**src/rtl/hazard_scoreboard_if.sv**
```systemverilog
// rtl/hazard_scoreboard_if.sv - issue/branch inputs and forwarding/stall outputs of the hazard scoreboard
interface hazard_scoreboard_if #(
    parameter int REG_AW = 4,
    parameter int SEL_W  = 2,
    parameter int CNT_W  = 16
);
    logic              IssueValid;
    logic              IssueWrites;
    logic              IssueIsLoad;
    logic [REG_AW-1:0] IssueRd;
    logic [REG_AW-1:0] IssueRs;
    logic [REG_AW-1:0] IssueRt;
    logic              IssueUsesRs;
    logic              IssueUsesRt;
    logic              BranchTaken;
    logic [SEL_W-1:0]  FwdSelPrimary;
    logic [SEL_W-1:0]  FwdSelSecondary;
    logic              StallReq;
    logic              PurgeFront;
    logic [CNT_W-1:0]  StallCount;
    logic [CNT_W-1:0]  PurgeCount;

    modport master (
        output IssueValid, IssueWrites, IssueIsLoad, IssueRd, IssueRs, IssueRt,
               IssueUsesRs, IssueUsesRt, BranchTaken,
        input  FwdSelPrimary, FwdSelSecondary, StallReq, PurgeFront, StallCount, PurgeCount
    );

    modport slave (
        input  IssueValid, IssueWrites, IssueIsLoad, IssueRd, IssueRs, IssueRt,
               IssueUsesRs, IssueUsesRt, BranchTaken,
        output FwdSelPrimary, FwdSelSecondary, StallReq, PurgeFront, StallCount, PurgeCount
    );
endinterface

```
**src/rtl/hazard_scoreboard.sv**
```systemverilog
// rtl/hazard_scoreboard.sv - shift-register write scoreboard driving forwarding selects, stall and purge
module hazard_scoreboard #(
    parameter int REG_AW           = 4,
    parameter int STAGES           = 3,
    parameter int LOAD_READY_STAGE = 1,
    parameter int BRANCH_STAGE     = 1,
    parameter int FWD_EN           = 1,
    parameter int ZERO_REG_EN      = 1,
    parameter int CNT_W            = 16,
    parameter int SEL_W            = $clog2(STAGES+1)
) (
    input  logic               ClockPipeline,
    input  logic               Reset,
    hazard_scoreboard_if.slave bus
);
    logic              v_q  [STAGES];
    logic              v_d  [STAGES];
    logic [REG_AW-1:0] rd_q [STAGES];
    logic [REG_AW-1:0] rd_d [STAGES];
    logic              ld_q [STAGES];
    logic              ld_d [STAGES];
    logic [CNT_W-1:0]  stall_cnt_q, stall_cnt_d;
    logic [CNT_W-1:0]  purge_cnt_q, purge_cnt_d;

    logic [REG_AW-1:0] src  [2];
    logic              uses [2];
    logic [SEL_W-1:0]  sel  [2];
    logic              hz   [2];
    logic              stall;
    logic              issue_en;

    always_comb begin : resolve_sources
        logic             match;
        logic             match_ld;
        logic             active;
        logic [SEL_W-1:0] match_k;
        src[0]  = bus.IssueRs;
        src[1]  = bus.IssueRt;
        uses[0] = bus.IssueUsesRs;
        uses[1] = bus.IssueUsesRt;
        for (int s = 0; s < 2; s++) begin
            match    = 1'b0;
            match_ld = 1'b0;
            match_k  = '0;
            // Scan oldest to youngest so the youngest matching writer is the one kept.
            for (int k = STAGES-1; k >= 0; k--) begin
                if (v_q[k] && rd_q[k] == src[s]) begin
                    match    = 1'b1;
                    match_ld = ld_q[k];
                    match_k  = SEL_W'(k);
                end
            end
            active = bus.IssueValid & uses[s] & ~Reset &
                     ~((ZERO_REG_EN != 0) && (src[s] == '0));
            sel[s] = '0;
            hz[s]  = 1'b0;
            if (active && match) begin
                if (FWD_EN != 0) begin
                    if (!match_ld || match_k >= SEL_W'(LOAD_READY_STAGE))
                        sel[s] = match_k + SEL_W'(1);
                    else
                        hz[s] = 1'b1;
                end else if (match_k != SEL_W'(STAGES-1)) begin
                    hz[s] = 1'b1;
                end
            end
        end
    end

    assign stall = bus.IssueValid & ~bus.BranchTaken & ~Reset & (hz[0] | hz[1]);

    assign bus.FwdSelPrimary   = sel[0];
    assign bus.FwdSelSecondary = sel[1];
    assign bus.StallReq        = stall;
    assign bus.PurgeFront      = bus.BranchTaken & ~Reset;
    assign bus.StallCount      = stall_cnt_q;
    assign bus.PurgeCount      = purge_cnt_q;

    always_comb begin
        issue_en = bus.IssueValid & bus.IssueWrites & ~stall & ~bus.BranchTaken &
                   ((ZERO_REG_EN == 0) || (bus.IssueRd != '0));
        v_d[0]  = issue_en;
        rd_d[0] = bus.IssueRd;
        ld_d[0] = bus.IssueIsLoad;
        // Entries younger than the resolving branch are squashed as they shift.
        for (int k = 1; k < STAGES; k++) begin
            v_d[k]  = v_q[k-1] & ~(bus.BranchTaken && ((k-1) < BRANCH_STAGE));
            rd_d[k] = rd_q[k-1];
            ld_d[k] = ld_q[k-1];
        end
        stall_cnt_d = (stall && !(&stall_cnt_q)) ? stall_cnt_q + CNT_W'(1) : stall_cnt_q;
        purge_cnt_d = (bus.BranchTaken && !(&purge_cnt_q)) ? purge_cnt_q + CNT_W'(1) : purge_cnt_q;
    end

    always_ff @(posedge ClockPipeline or posedge Reset) begin
        if (Reset) begin
            for (int k = 0; k < STAGES; k++) begin
                v_q[k]  <= 1'b0;
                rd_q[k] <= '0;
                ld_q[k] <= 1'b0;
            end
            stall_cnt_q <= '0;
            purge_cnt_q <= '0;
        end else begin
            for (int k = 0; k < STAGES; k++) begin
                v_q[k]  <= v_d[k];
                rd_q[k] <= rd_d[k];
                ld_q[k] <= ld_d[k];
            end
            stall_cnt_q <= stall_cnt_d;
            purge_cnt_q <= purge_cnt_d;
        end
    end
endmodule

```
**src/flat_wrapper.sv**
```systemverilog
// flat-port wrapper written by rule: the top's interface ports become plain ports
module hazard_scoreboard_flat 
#(
    parameter int REG_AW           = 4,
    parameter int STAGES           = 3,
    parameter int LOAD_READY_STAGE = 1,
    parameter int BRANCH_STAGE     = 1,
    parameter int FWD_EN           = 1,
    parameter int ZERO_REG_EN      = 1,
    parameter int CNT_W            = 16,
    parameter int SEL_W            = $clog2(STAGES+1)
)
  (ClockPipeline, Reset, bus_IssueValid, bus_IssueWrites, bus_IssueIsLoad, bus_IssueRd, bus_IssueRs, bus_IssueRt, bus_IssueUsesRs, bus_IssueUsesRt, bus_BranchTaken, bus_FwdSelPrimary, bus_FwdSelSecondary, bus_StallReq, bus_PurgeFront, bus_StallCount, bus_PurgeCount);
  hazard_scoreboard_if #(.REG_AW(REG_AW), .SEL_W(SEL_W), .CNT_W(CNT_W)) bus_i ();
  input  logic ClockPipeline;
  input  logic Reset;
  input wire logic [$bits(bus_i.IssueValid)-1:0] bus_IssueValid;
  input wire logic [$bits(bus_i.IssueWrites)-1:0] bus_IssueWrites;
  input wire logic [$bits(bus_i.IssueIsLoad)-1:0] bus_IssueIsLoad;
  input wire logic [$bits(bus_i.IssueRd)-1:0] bus_IssueRd;
  input wire logic [$bits(bus_i.IssueRs)-1:0] bus_IssueRs;
  input wire logic [$bits(bus_i.IssueRt)-1:0] bus_IssueRt;
  input wire logic [$bits(bus_i.IssueUsesRs)-1:0] bus_IssueUsesRs;
  input wire logic [$bits(bus_i.IssueUsesRt)-1:0] bus_IssueUsesRt;
  input wire logic [$bits(bus_i.BranchTaken)-1:0] bus_BranchTaken;
  output wire logic [$bits(bus_i.FwdSelPrimary)-1:0] bus_FwdSelPrimary;
  output wire logic [$bits(bus_i.FwdSelSecondary)-1:0] bus_FwdSelSecondary;
  output wire logic [$bits(bus_i.StallReq)-1:0] bus_StallReq;
  output wire logic [$bits(bus_i.PurgeFront)-1:0] bus_PurgeFront;
  output wire logic [$bits(bus_i.StallCount)-1:0] bus_StallCount;
  output wire logic [$bits(bus_i.PurgeCount)-1:0] bus_PurgeCount;
  assign bus_i.IssueValid = bus_IssueValid;
  assign bus_i.IssueWrites = bus_IssueWrites;
  assign bus_i.IssueIsLoad = bus_IssueIsLoad;
  assign bus_i.IssueRd = bus_IssueRd;
  assign bus_i.IssueRs = bus_IssueRs;
  assign bus_i.IssueRt = bus_IssueRt;
  assign bus_i.IssueUsesRs = bus_IssueUsesRs;
  assign bus_i.IssueUsesRt = bus_IssueUsesRt;
  assign bus_i.BranchTaken = bus_BranchTaken;
  assign bus_FwdSelPrimary = bus_i.FwdSelPrimary;
  assign bus_FwdSelSecondary = bus_i.FwdSelSecondary;
  assign bus_StallReq = bus_i.StallReq;
  assign bus_PurgeFront = bus_i.PurgeFront;
  assign bus_StallCount = bus_i.StallCount;
  assign bus_PurgeCount = bus_i.PurgeCount;
  hazard_scoreboard #(.REG_AW(REG_AW), .STAGES(STAGES), .LOAD_READY_STAGE(LOAD_READY_STAGE), .BRANCH_STAGE(BRANCH_STAGE), .FWD_EN(FWD_EN), .ZERO_REG_EN(ZERO_REG_EN), .CNT_W(CNT_W), .SEL_W(SEL_W)) u_core (.ClockPipeline(ClockPipeline), .Reset(Reset), .bus(bus_i));
endmodule
```
**config.mk**
```make
export PLATFORM = asap7
export DESIGN_NAME = hazard_scoreboard_flat
export DESIGN_NICKNAME = d
export VERILOG_FILES = /design/src/rtl/hazard_scoreboard_if.sv /design/src/rtl/hazard_scoreboard.sv /design/src/flat_wrapper.sv
export SDC_FILE = /design/constraint.sdc
export NUM_CORES = 1
export LEC_CHECK = 0
export BUFFER_PORTS_ARGS = -buffer_cell BUFx2_ASAP7_75t_R
export CORE_AREA = 3 3 9 15
export CORNER = BC
export CTS_BUF_LIST = BUFx4_ASAP7_75t_R BUFx8_ASAP7_75t_R BUFx16f_ASAP7_75t_R
export DETAILED_ROUTE_END_ITERATION = 8
export DIE_AREA = 0 0 12 18
export PLACE_DENSITY = 0.83
export SLEW_MARGIN = 40
export SYNTH_ARGS = -nofsm -noshare
export SYNTH_HDL_FRONTEND = slang
export SYNTH_SLANG_ARGS = --single-unit
```
**constraint.sdc**
```tcl
# times in ps, capacitances in fF
create_clock -name ClockPipeline -period 300 [get_ports ClockPipeline]
set_input_delay 15 -clock ClockPipeline [delete_from_list [all_inputs] [get_ports ClockPipeline]]
set_output_delay 15 -clock ClockPipeline [all_outputs]
set_load 3 [all_outputs]
```
==> flow_summary.ini, run 1 <==
[cts]
cts_inserted_buffers = 5
ctsHoldBuffers = 23
htreeDepth = 2
insertion_delay_ps = 43
cts_tree = done
clockBufferDepth = 2
post_cts_resized = 0
cts_root_buffer = BUFx4
cts_sinks = 48
cts_setup_buffers = 0
clk_pin_slew_ps = 20

[worst_setup_path]
end_kind = output pin
path_buf_inv = 2
cp_slowest_stage_delay_ps = 64
critPathSlowestCell = AO32x1
cp_data_arrival_time_ps = 272
cp-start-kind = register
crit_family = compound AO/OA/AOI/OAI gates
cp.required_ps = 285
critical_path.max_fanout = 19
critPathKind = reg -> out
path_cells = XOR2x2 > AND5x1 > AO32x1 > NAND2x1 > INVx1 > BUFx2

[place]
io_buffers = 57
dpl.hpwl_um = 696
place_congestion = 0.508
dpl_cell_area_um2 = 46.8
placed_cells = 443
post-place-ws_ps = 48.1

[synthesis]
yosysSeqAreaShare = 0.477
synth_ff_type = DFFASRHQNx1
synth_seq_cells = 48
ys_types = 28
synth_warnings = 1
synth_top_area_cell = DFFASRHQNx1
avgSynthCellArea_um2 = 0.151
synth.cell_area_um2 = 38.2
yosysMostFrequentCell = INVx1
async_flop_share = 1.00
yosysTopAreaCellShare = 0.477
netlist_top_cells_count = 52 x INVx1, 48 x DFFASRHQNx1, 19 x XNOR2x2
synthCells = 253
synthTopCellsByArea = DFFASRHQNx1 48%, XNOR2x2 8.0%, XOR2x2 7.6%

[timing]
rsz0062_at_grt = no
worstMarginPinSlew_ps = 112
whs_ps = 1.77
fin_ws_ps = 13.4
fin_skew_ps = 2.70
setup_viol = 0
finalHoldViolations = 0
tns_ps = 0
fin_crit_sh = 0.955
max_slew_margin = 0.651
fmax_mhz = 3490
maxSlewViolCount = 0
finalCriticalPeriod_ps = 287

[power]
p_total_mw = 0.564
power.leakage_nw = 26.1
ir_drop_mv = 2.69
power.density_nw_per_um2 = 11400

[job]
cap_viol_max_count = 0

[die]
core_um2 = 69.0
dieArea_um2 = 216
die_w_um = 12
die_y_um = 18
ios = 58
rows = 43
start_util = 0.554

[cells_and_area]
layoutNonFillerInstCount = 474
fillers = 357
utilization = 0.715
seq_area_um2 = 18.2
layout-drive-gt1-share = 0.381
syn_to_final_growth_pct = 29.2
layout.nets = 407
final_area_um2 = 49.3
antenna_cells = 0
multiInputGateArea_um2 = 17.4

[global_route]
track_usage = 0.0472
grt_max_degree = 28
grt_pass1_wl_um = 1320
gr-total-overflow = 0
grt_pass1_vias = 2660

[routing]
drc = 0
via_per_inst = 5.82
num_vias = 2760
wl_per_cell_um = 1.80
ant_nets = 0
dr.pass1.iters = 2
wl_um = 851
drt_iter0_drc = 63

[hold_path]
hold_class = in -> async

[outcome]
status = completed
==> placed cells by master (no fill, tap or decap), drive strengths merged, types with 2 or more instances in the layout <==
| master | instances |
|---|---|
| BUF | 88 |
| INV | 54 |
| DFFASRHQN | 48 |
| TIEHI | 48 |
| XNOR2 | 22 |
| XOR2 | 18 |
| OR4 | 13 |
| AND4 | 12 |
| NAND2 | 10 |
| OR3 | 10 |
| AND3 | 10 |
| NOR2 | 10 |
| OA21 | 8 |
| AND5 | 7 |
| OR2 | 5 |
| AND2 | 5 |
| OAI21 | 5 |
| OR5 | 3 |
| AOI21 | 3 |
| NOR3 | 2 |
| AO21 | 2 |
| OA211 | 2 |
==> worst paths after layout <==
| path | startpoint | slack [ps] | cells past startpoint | endpoint |
|---|---|---|---|---|
| worst max-delay path | u_core.rd_d[6] | 13 | 6 | bus_StallReq |
| worst min-delay path | Reset | 2 | 4 | u_core.bus.StallCount[9] |
| worst max register to register | u_core.rd_d[6] | 41 | 5 | u_core.bus.StallCount[1] |
| worst min register to register | u_core.v_d[0] | 38 | 1 | u_core.v_q[0] |
| max in group asynchronous | Reset | 241 | 5 | u_core.bus.PurgeCount[2] |
| min in group ClockPipeline | bus_BranchTaken | 5 | 4 | u_core.v_d[0] |
==> power by group <==
group	internal [mW]	switching [mW]	total (mW)	leakage, nW
Clock	0.0573	0.0757	0.133	0.598
Sequential	0.229	0.0308	0.259	5.70
Combinational	0.0901	0.0813	0.171	19.8
Total	0.376	0.188	0.564	26.1
==> worst register-to-register path: cells and delay by family, from the launching register on <==
family / cells / stage delay [ps]
flip-flops: 1 / 54
AO/OA/AOI/OAI: 1 / 64
XOR/XNOR: 2 / 52
AND/OR/NAND/NOR: 2 / 75
==> routing by layer <==
metal,wire [um],GRT usage,vias to the layer above
M4,112,0.0324,32
M3,451,0.106,139
M5,35,0.0166,0
M2,252,0.0744,1541
M7,0,0,-
M6,0,0,0
M1,-,-,1048
==> state kept, by name (all words and copies together) (netlist names) <==
name,cells
u_core.rd_d,8
u_core.bus.PurgeCount,16
u_core.rd_q,4
u_core.v_d,1
u_core.bus.StallCount,16
u_core.v_q,2
u_core.ld_d,1
==> cell families (layout without fill, tap and decap cells) <==
group,after synthesis,in the layout,share of synthesized area
AOI/OAI and AO/OA,23,23,0.0668
xor gates and xnor gates,40,40,0.169
buffers and inverters,54,142,0.0657
DFF,48,48,0.477
other,1,48,0.00115
and+or+nand+nor,87,87,0.221
==> layout make-up <==
cell class / instances / area share
clock buffers: 6 / 0.0139
clock inverters: 2 / 0.00236
inverters: 52 / 0.0461
multi-input cells: 150 / 0.354
flip-flops and latches: 48 / 0.369
well taps: 86 / 0.0508
tie cells: 48 / 0.0426
repair buffers: 82 / 0.122
Note: power is estimated with default switching activity, not from simulation.
==> run 2: changes to the inputs <==
PLACE_DENSITY = 0.85   (was 0.83)
==> run 2 against run 1 <==
  * Final cell count down 0.21%
  * Combinational power about the same
  * Flip-flop and latch count is the same
  * Core utilization fell by 0.19 points
  * Sequential share of layout area is 0.098 points higher
  * Global-route usage down 0.072 points
  * Largest power group unchanged
  * Setup slack improved by 1.2 ps
  * Critical endpoint unchanged
==> flow_summary.ini, run 2 (synthesis gave the netlist of run 1 again) <==
[cells_and_area]
final_cell_mix = 80 x BUFx2, 52 x INVx1, 48 x DFFASRHQNx1, 48 x TIEHIx1, 19 x XNOR2x2
seq_area_um2 = 18.2
layout_commonest_cell = BUFx2
antenna_cells = 0
layout-drive-gt1-share = 0.380
fillers = 378
syn_to_final_growth_pct = 28.8
multiInputGateArea_um2 = 17.4
utilization = 0.713
layout.nets = 407

[timing]
max_slew_margin = 0.651
rsz0062_at_grt = no
fin_ws_ps = 14.6
setup_viol = 0
fmax_mhz = 3500
finalCriticalPeriod_ps = 285
fin_crit_sh = 0.951
maxSlewViolCount = 0
tns_ps = 0
fin_skew_ps = 2.62
finalHoldViolations = 0
worstMarginPinSlew_ps = 112

[global_route]
track_usage = 0.0465
grt_pass1_vias = 2606
grt_max_degree = 28
gr-total-overflow = 0
grt_pass1_wl_um = 1290

[hold_path]
hold_class = in -> async

[worst_setup_path]
cp_data_arrival_time_ps = 270
r2r_slack_ps = 42
critPathCapture = bus_StallReq
critical_path.max_fanout = 19
critPathSlowestCell = AO32x1
cp-start-kind = register
reg2reg_from = u_core.rd_d[6]
cp_slowest_stage_delay_ps = 64
r2r_cells = 5
critPathKind = reg -> out
regToRegEndpoint = u_core.bus.StallCount[1]
end_kind = output pin
path_cells = XOR2x2 > AND5x1 > AO32x1 > NAND2x1 > INVx1 > BUFx2
cp.required_ps = 285
crit_start = u_core.rd_d[6]

[routing]
drc = 0
ant_nets = 0
num_vias = 2732
drt_iter0_drc = 84
wl_m4_um = 104
highest_layer = M5
dr.pass1.iters = 3
wl_per_cell_um = 1.79
wl_um = 846
via_per_inst = 5.78
m3_length_um = 454
wirelength_m2_um = 250

[power]
power.leakage_nw = 26.0
ir_drop_mv = 3.17
p_total_mw = 0.552
power.density_nw_per_um2 = 11200

[job]
cap_viol_max_count = 0

[cts]
clockBufferDepth = 2
cts_root_buffer = BUFx4
cts_tree = done
insertion_delay_ps = 43
clk_pin_slew_ps = 19
cts_sinks = 48
htreeDepth = 2
cts_inserted_buffers = 5
post_cts_resized = 0

[place]
place_congestion = 0.515
dpl.hpwl_um = 693
post-place-ws_ps = 46.8
io_buffers = 57

[die]
die_y_um = 18
die_w_um = 12
start_util = 0.554
core_um2 = 69.0
dieArea_um2 = 216
ios = 58
rows = 43

[outcome]
status = completed
## run 2: changes by cell type in the layout (fill, tap and decap cells not counted), sizes merged
cell / before / now
INV: 54 / 53
## run 2: per-stage QoR
stage | hold slack, ps | instances | cell area [um2]
after floorplan | 5.03 | 300 | 40.2
final | 5.91 | 473 | 49.2
after global placement | 16.3 | 443 | 46.8
after global routing | 3.92 | 473 | 49.2
after detailed placement | 16.2 | 443 | 46.8
after CTS | 3.77 | 473 | 49.2
## run 2: area by class of cell
cell class	count	share of cell area
Multi-Input combinational cell	150	0.354
Timing Repair Buffer	82	0.122
Sequential cell	48	0.370
Tap cell	86	0.0510
Inverter	52	0.0462
Clock inverter	1	0.00119
Tie cell	48	0.0427
Clock buffer	6	0.0124
## run 2: how the worst min path moves through the flow
stage / startpoint / to / slack (ps) / cells past startpoint
final: Reset / u_core.rd_d[1] / 6 / 4
after global routing: Reset / u_core.bus.StallCount[8] / 4 / 4
after CTS: bus_IssueIsLoad / u_core.ld_d[1] / 4 / 4
after detailed placement: bus_IssueIsLoad / u_core.ld_d[1] / 16 / 1
after global placement: bus_IssueIsLoad / u_core.ld_d[1] / 16 / 1
after floorplan: bus_IssueIsLoad / u_core.ld_d[1] / 5 / 0
## run 2: critical path, delay by kind of cell (launching register included)
| kind | cells | cell delay, ps |
|---|---|---|
| flops | 1 | 53 |
| simple gates | 2 | 52 |
| xor+xnor | 1 | 28 |
| buf+inv | 2 | 27 |
| compound gates | 1 | 64 |
## run 2: metal layers
metal  track usage  vias up
M1               -     1048
M2          0.0757     1502
M3           0.105      148
M4          0.0287       34
M5          0.0161        0
M6               0        0
M7               0        -
## run 2: what timing repair did
item                                   4_1_cts  5_1_grt
hold buffers                                23        0
endpoints found under the hold margin       11        0
setup buffers                                0        0
## run 2: where the power goes
part           internal (mW)  switching [mW]  leakage [nW]
Combinational         0.0902          0.0812          19.8
Clock                 0.0492          0.0721         0.489
Sequential             0.229          0.0311          5.70
Total                  0.368           0.184          26.0
==> run 3: changes to the inputs <==
CTS_CLUSTER_SIZE = 12   (was unset)
clock period = 320 ps   (was 300 ps; I/O delays follow)
==> run 3 against run 2 <==
  * Flip-flop and latch count unchanged
  * First-iteration DRC count down 14%
  * Hold slack worse by 3.8 ps
  * Sequential power down 6%
  * Global-route usage about the same
  * Clock power up 12%
  * Core utilization down 0.17 points
  * Count of clock-buffer cells in the layout up 1
  * Critical path depth unchanged
  * Via count down 1.1%
  * Critical path type unchanged
  * Largest cell class unchanged
==> flow_summary.ini, run 3 (synthesis gave the netlist of run 1 again) <==
[outcome]
status = completed

[cells_and_area]
layout.nets = 403
layoutNonFillerInstCount = 469
antenna_cells = 0
syn_to_final_growth_pct = 28.5
layout-drive-gt1-share = 0.373
final_cell_mix = 77 x BUFx2, 52 x INVx1, 48 x DFFASRHQNx1, 48 x TIEHIx1, 19 x XNOR2x2
multiInputGateArea_um2 = 17.4
seq_area_um2 = 18.2
layout_commonest_cell = BUFx2
fillers = 377
final_area_um2 = 49.1

[routing]
wl_um = 844
ant_nets = 0
drc = 0
num_vias = 2702
drt_iter0_drc = 72
via_per_inst = 5.76
dr.pass1.iters = 3
wl_per_cell_um = 1.80

[cts]
cts_sinks = 48
clockBufferDepth = 2
insertion_delay_ps = 43
htreeDepth = 2
post_cts_resized = 0
cts_tree = done
cts_inserted_buffers = 5
cts_root_buffer = BUFx4
cts_setup_buffers = 0
clk_pin_slew_ps = 19

[die]
die_y_um = 18
ios = 58
core_um2 = 69.0
start_util = 0.554
rows = 43
die_w_um = 12
dieArea_um2 = 216

[worst_setup_path]
crit_family = compound AO/OA/AOI/OAI gates
cp_slowest_stage_delay_ps = 65
r2r_cells = 6
cp.required_ps = 304
end_kind = output pin
critical_path.max_fanout = 19
path_cells = XOR2x2 > AND5x1 > AO32x1 > NAND2x1 > INVx1 > BUFx2
critical_path_depth = 6
cp-start-kind = register
regToRegEndpoint = u_core.v_q[2]
critPathCapture = bus_StallReq
critPathSlowestCell = AO32x1
cp_data_arrival_time_ps = 270
critPathKind = reg -> out
r2r_slack_ps = 62
path_buf_inv = 2
reg2reg_from = u_core.rd_d[6]
crit_start = u_core.rd_d[6]

[place]
place_congestion = 0.515
placed_cells = 442
dpl.hpwl_um = 681
dpl_cell_area_um2 = 46.8
post-place-ws_ps = 67.3
io_buffers = 57

[global_route]
grt_max_degree = 50
gr-total-overflow = 0
grt_pass1_vias = 2672
track_usage = 0.0469
grt_pass1_wl_um = 1310

[timing]
fin_ws_ps = 34.1
fin_skew_ps = 2.60
rsz0062_at_grt = no
worstMarginPinSlew_ps = 110
finalHoldViolations = 0
fmax_mhz = 3500
tns_ps = 0
maxSlewViolCount = 0
finalCriticalPeriod_ps = 286
max_slew_margin = 0.656
setup_viol = 0
fin_crit_sh = 0.894

[power]
ir_drop_mv = 3.44
p_total_mw = 0.538
switching_share = 0.323
power.density_nw_per_um2 = 11000
clockPowerShare = 0.250
internal_power_mw = 0.364
total_switching_power_mw = 0.174
power_frac_comb = 0.296
seqPwrFrac = 0.454
power.leakage_nw = 26.0

[hold_path]
whs_path_depth = 3
hold_class = in -> reg

[job]
cap_viol_max_count = 0
## run 3: cell count changes in the layout (fill, tap and decap cells not counted), sizes merged
cell  previous run  this run
INV             53        52
BUF             88        85
## run 3: what timing repair did
action	in CTS	in global routing
hold endpoints to repair	7	0
hold buffers	20	0
setup endpoints to repair	0	0
## run 3: cell type report
type | instances | area share
Tap cell | 86 | 0.0511
Timing Repair Buffer | 78 | 0.116
Sequential cell | 48 | 0.371
Clock buffer | 7 | 0.0175
Inverter | 52 | 0.0463
Multi-Input combinational cell | 150 | 0.355
Tie cell | 48 | 0.0428
## run 3: how the worst min path moves through the flow
| stage | start | endpoint | slack [ps] |
|---|---|---|---|
| finish | bus_IssueValid | u_core.v_q[2] | 2 |
| global route | bus_IssueValid | u_core.v_q[2] | 3 |
| CTS | bus_IssueValid | u_core.v_q[2] | 0.4 |
| detailed placement | bus_IssueIsLoad | u_core.ld_d[1] | 17 |
| global placement | bus_IssueIsLoad | u_core.ld_d[1] | 17 |
| floorplan | bus_IssueIsLoad | u_core.ld_d[1] | 6 |
## run 3: layer usage
layer  vias up  track usage  wire length, um
M1        1039            -                -
M2        1493       0.0745              247
M3         140        0.107              454
M4          30       0.0302              107
M5           0       0.0161               35
M6           0            0                0
M7           -            0                0
## run 3: power groups by stage
| stage | clock network, mW | registers [mW] | logic (mW) |
|---|---|---|---|
| 3_3_place_gp | 0 | 0.248 | 0.154 |
| 3_5_place_dp | 0 | 0.249 | 0.156 |
| 2_1_floorplan | 0 | 0.245 | 0.114 |
| 6_report | 0.135 | 0.244 | 0.159 |
| 4_1_cts | 0.136 | 0.244 | 0.161 |
| 5_1_grt | 0.141 | 0.246 | 0.166 |
## run 3: worst reg2reg max path, stage delays in order, from the launching register on
cell and delay (ps):
DFFASRHQNx1 53, XOR2x2 26, AND5x1 24, AO32x1 65, NAND2x1 31, AND5x1 33
BUFx2 14
## run 3: through the flow
stage	hold WS, ps	util
floorplan	6.03	-
global placement	17.4	0.678
detailed placement	17.2	0.678
CTS	0.373	0.712
global route	2.61	0.712
finish	2.14	0.712
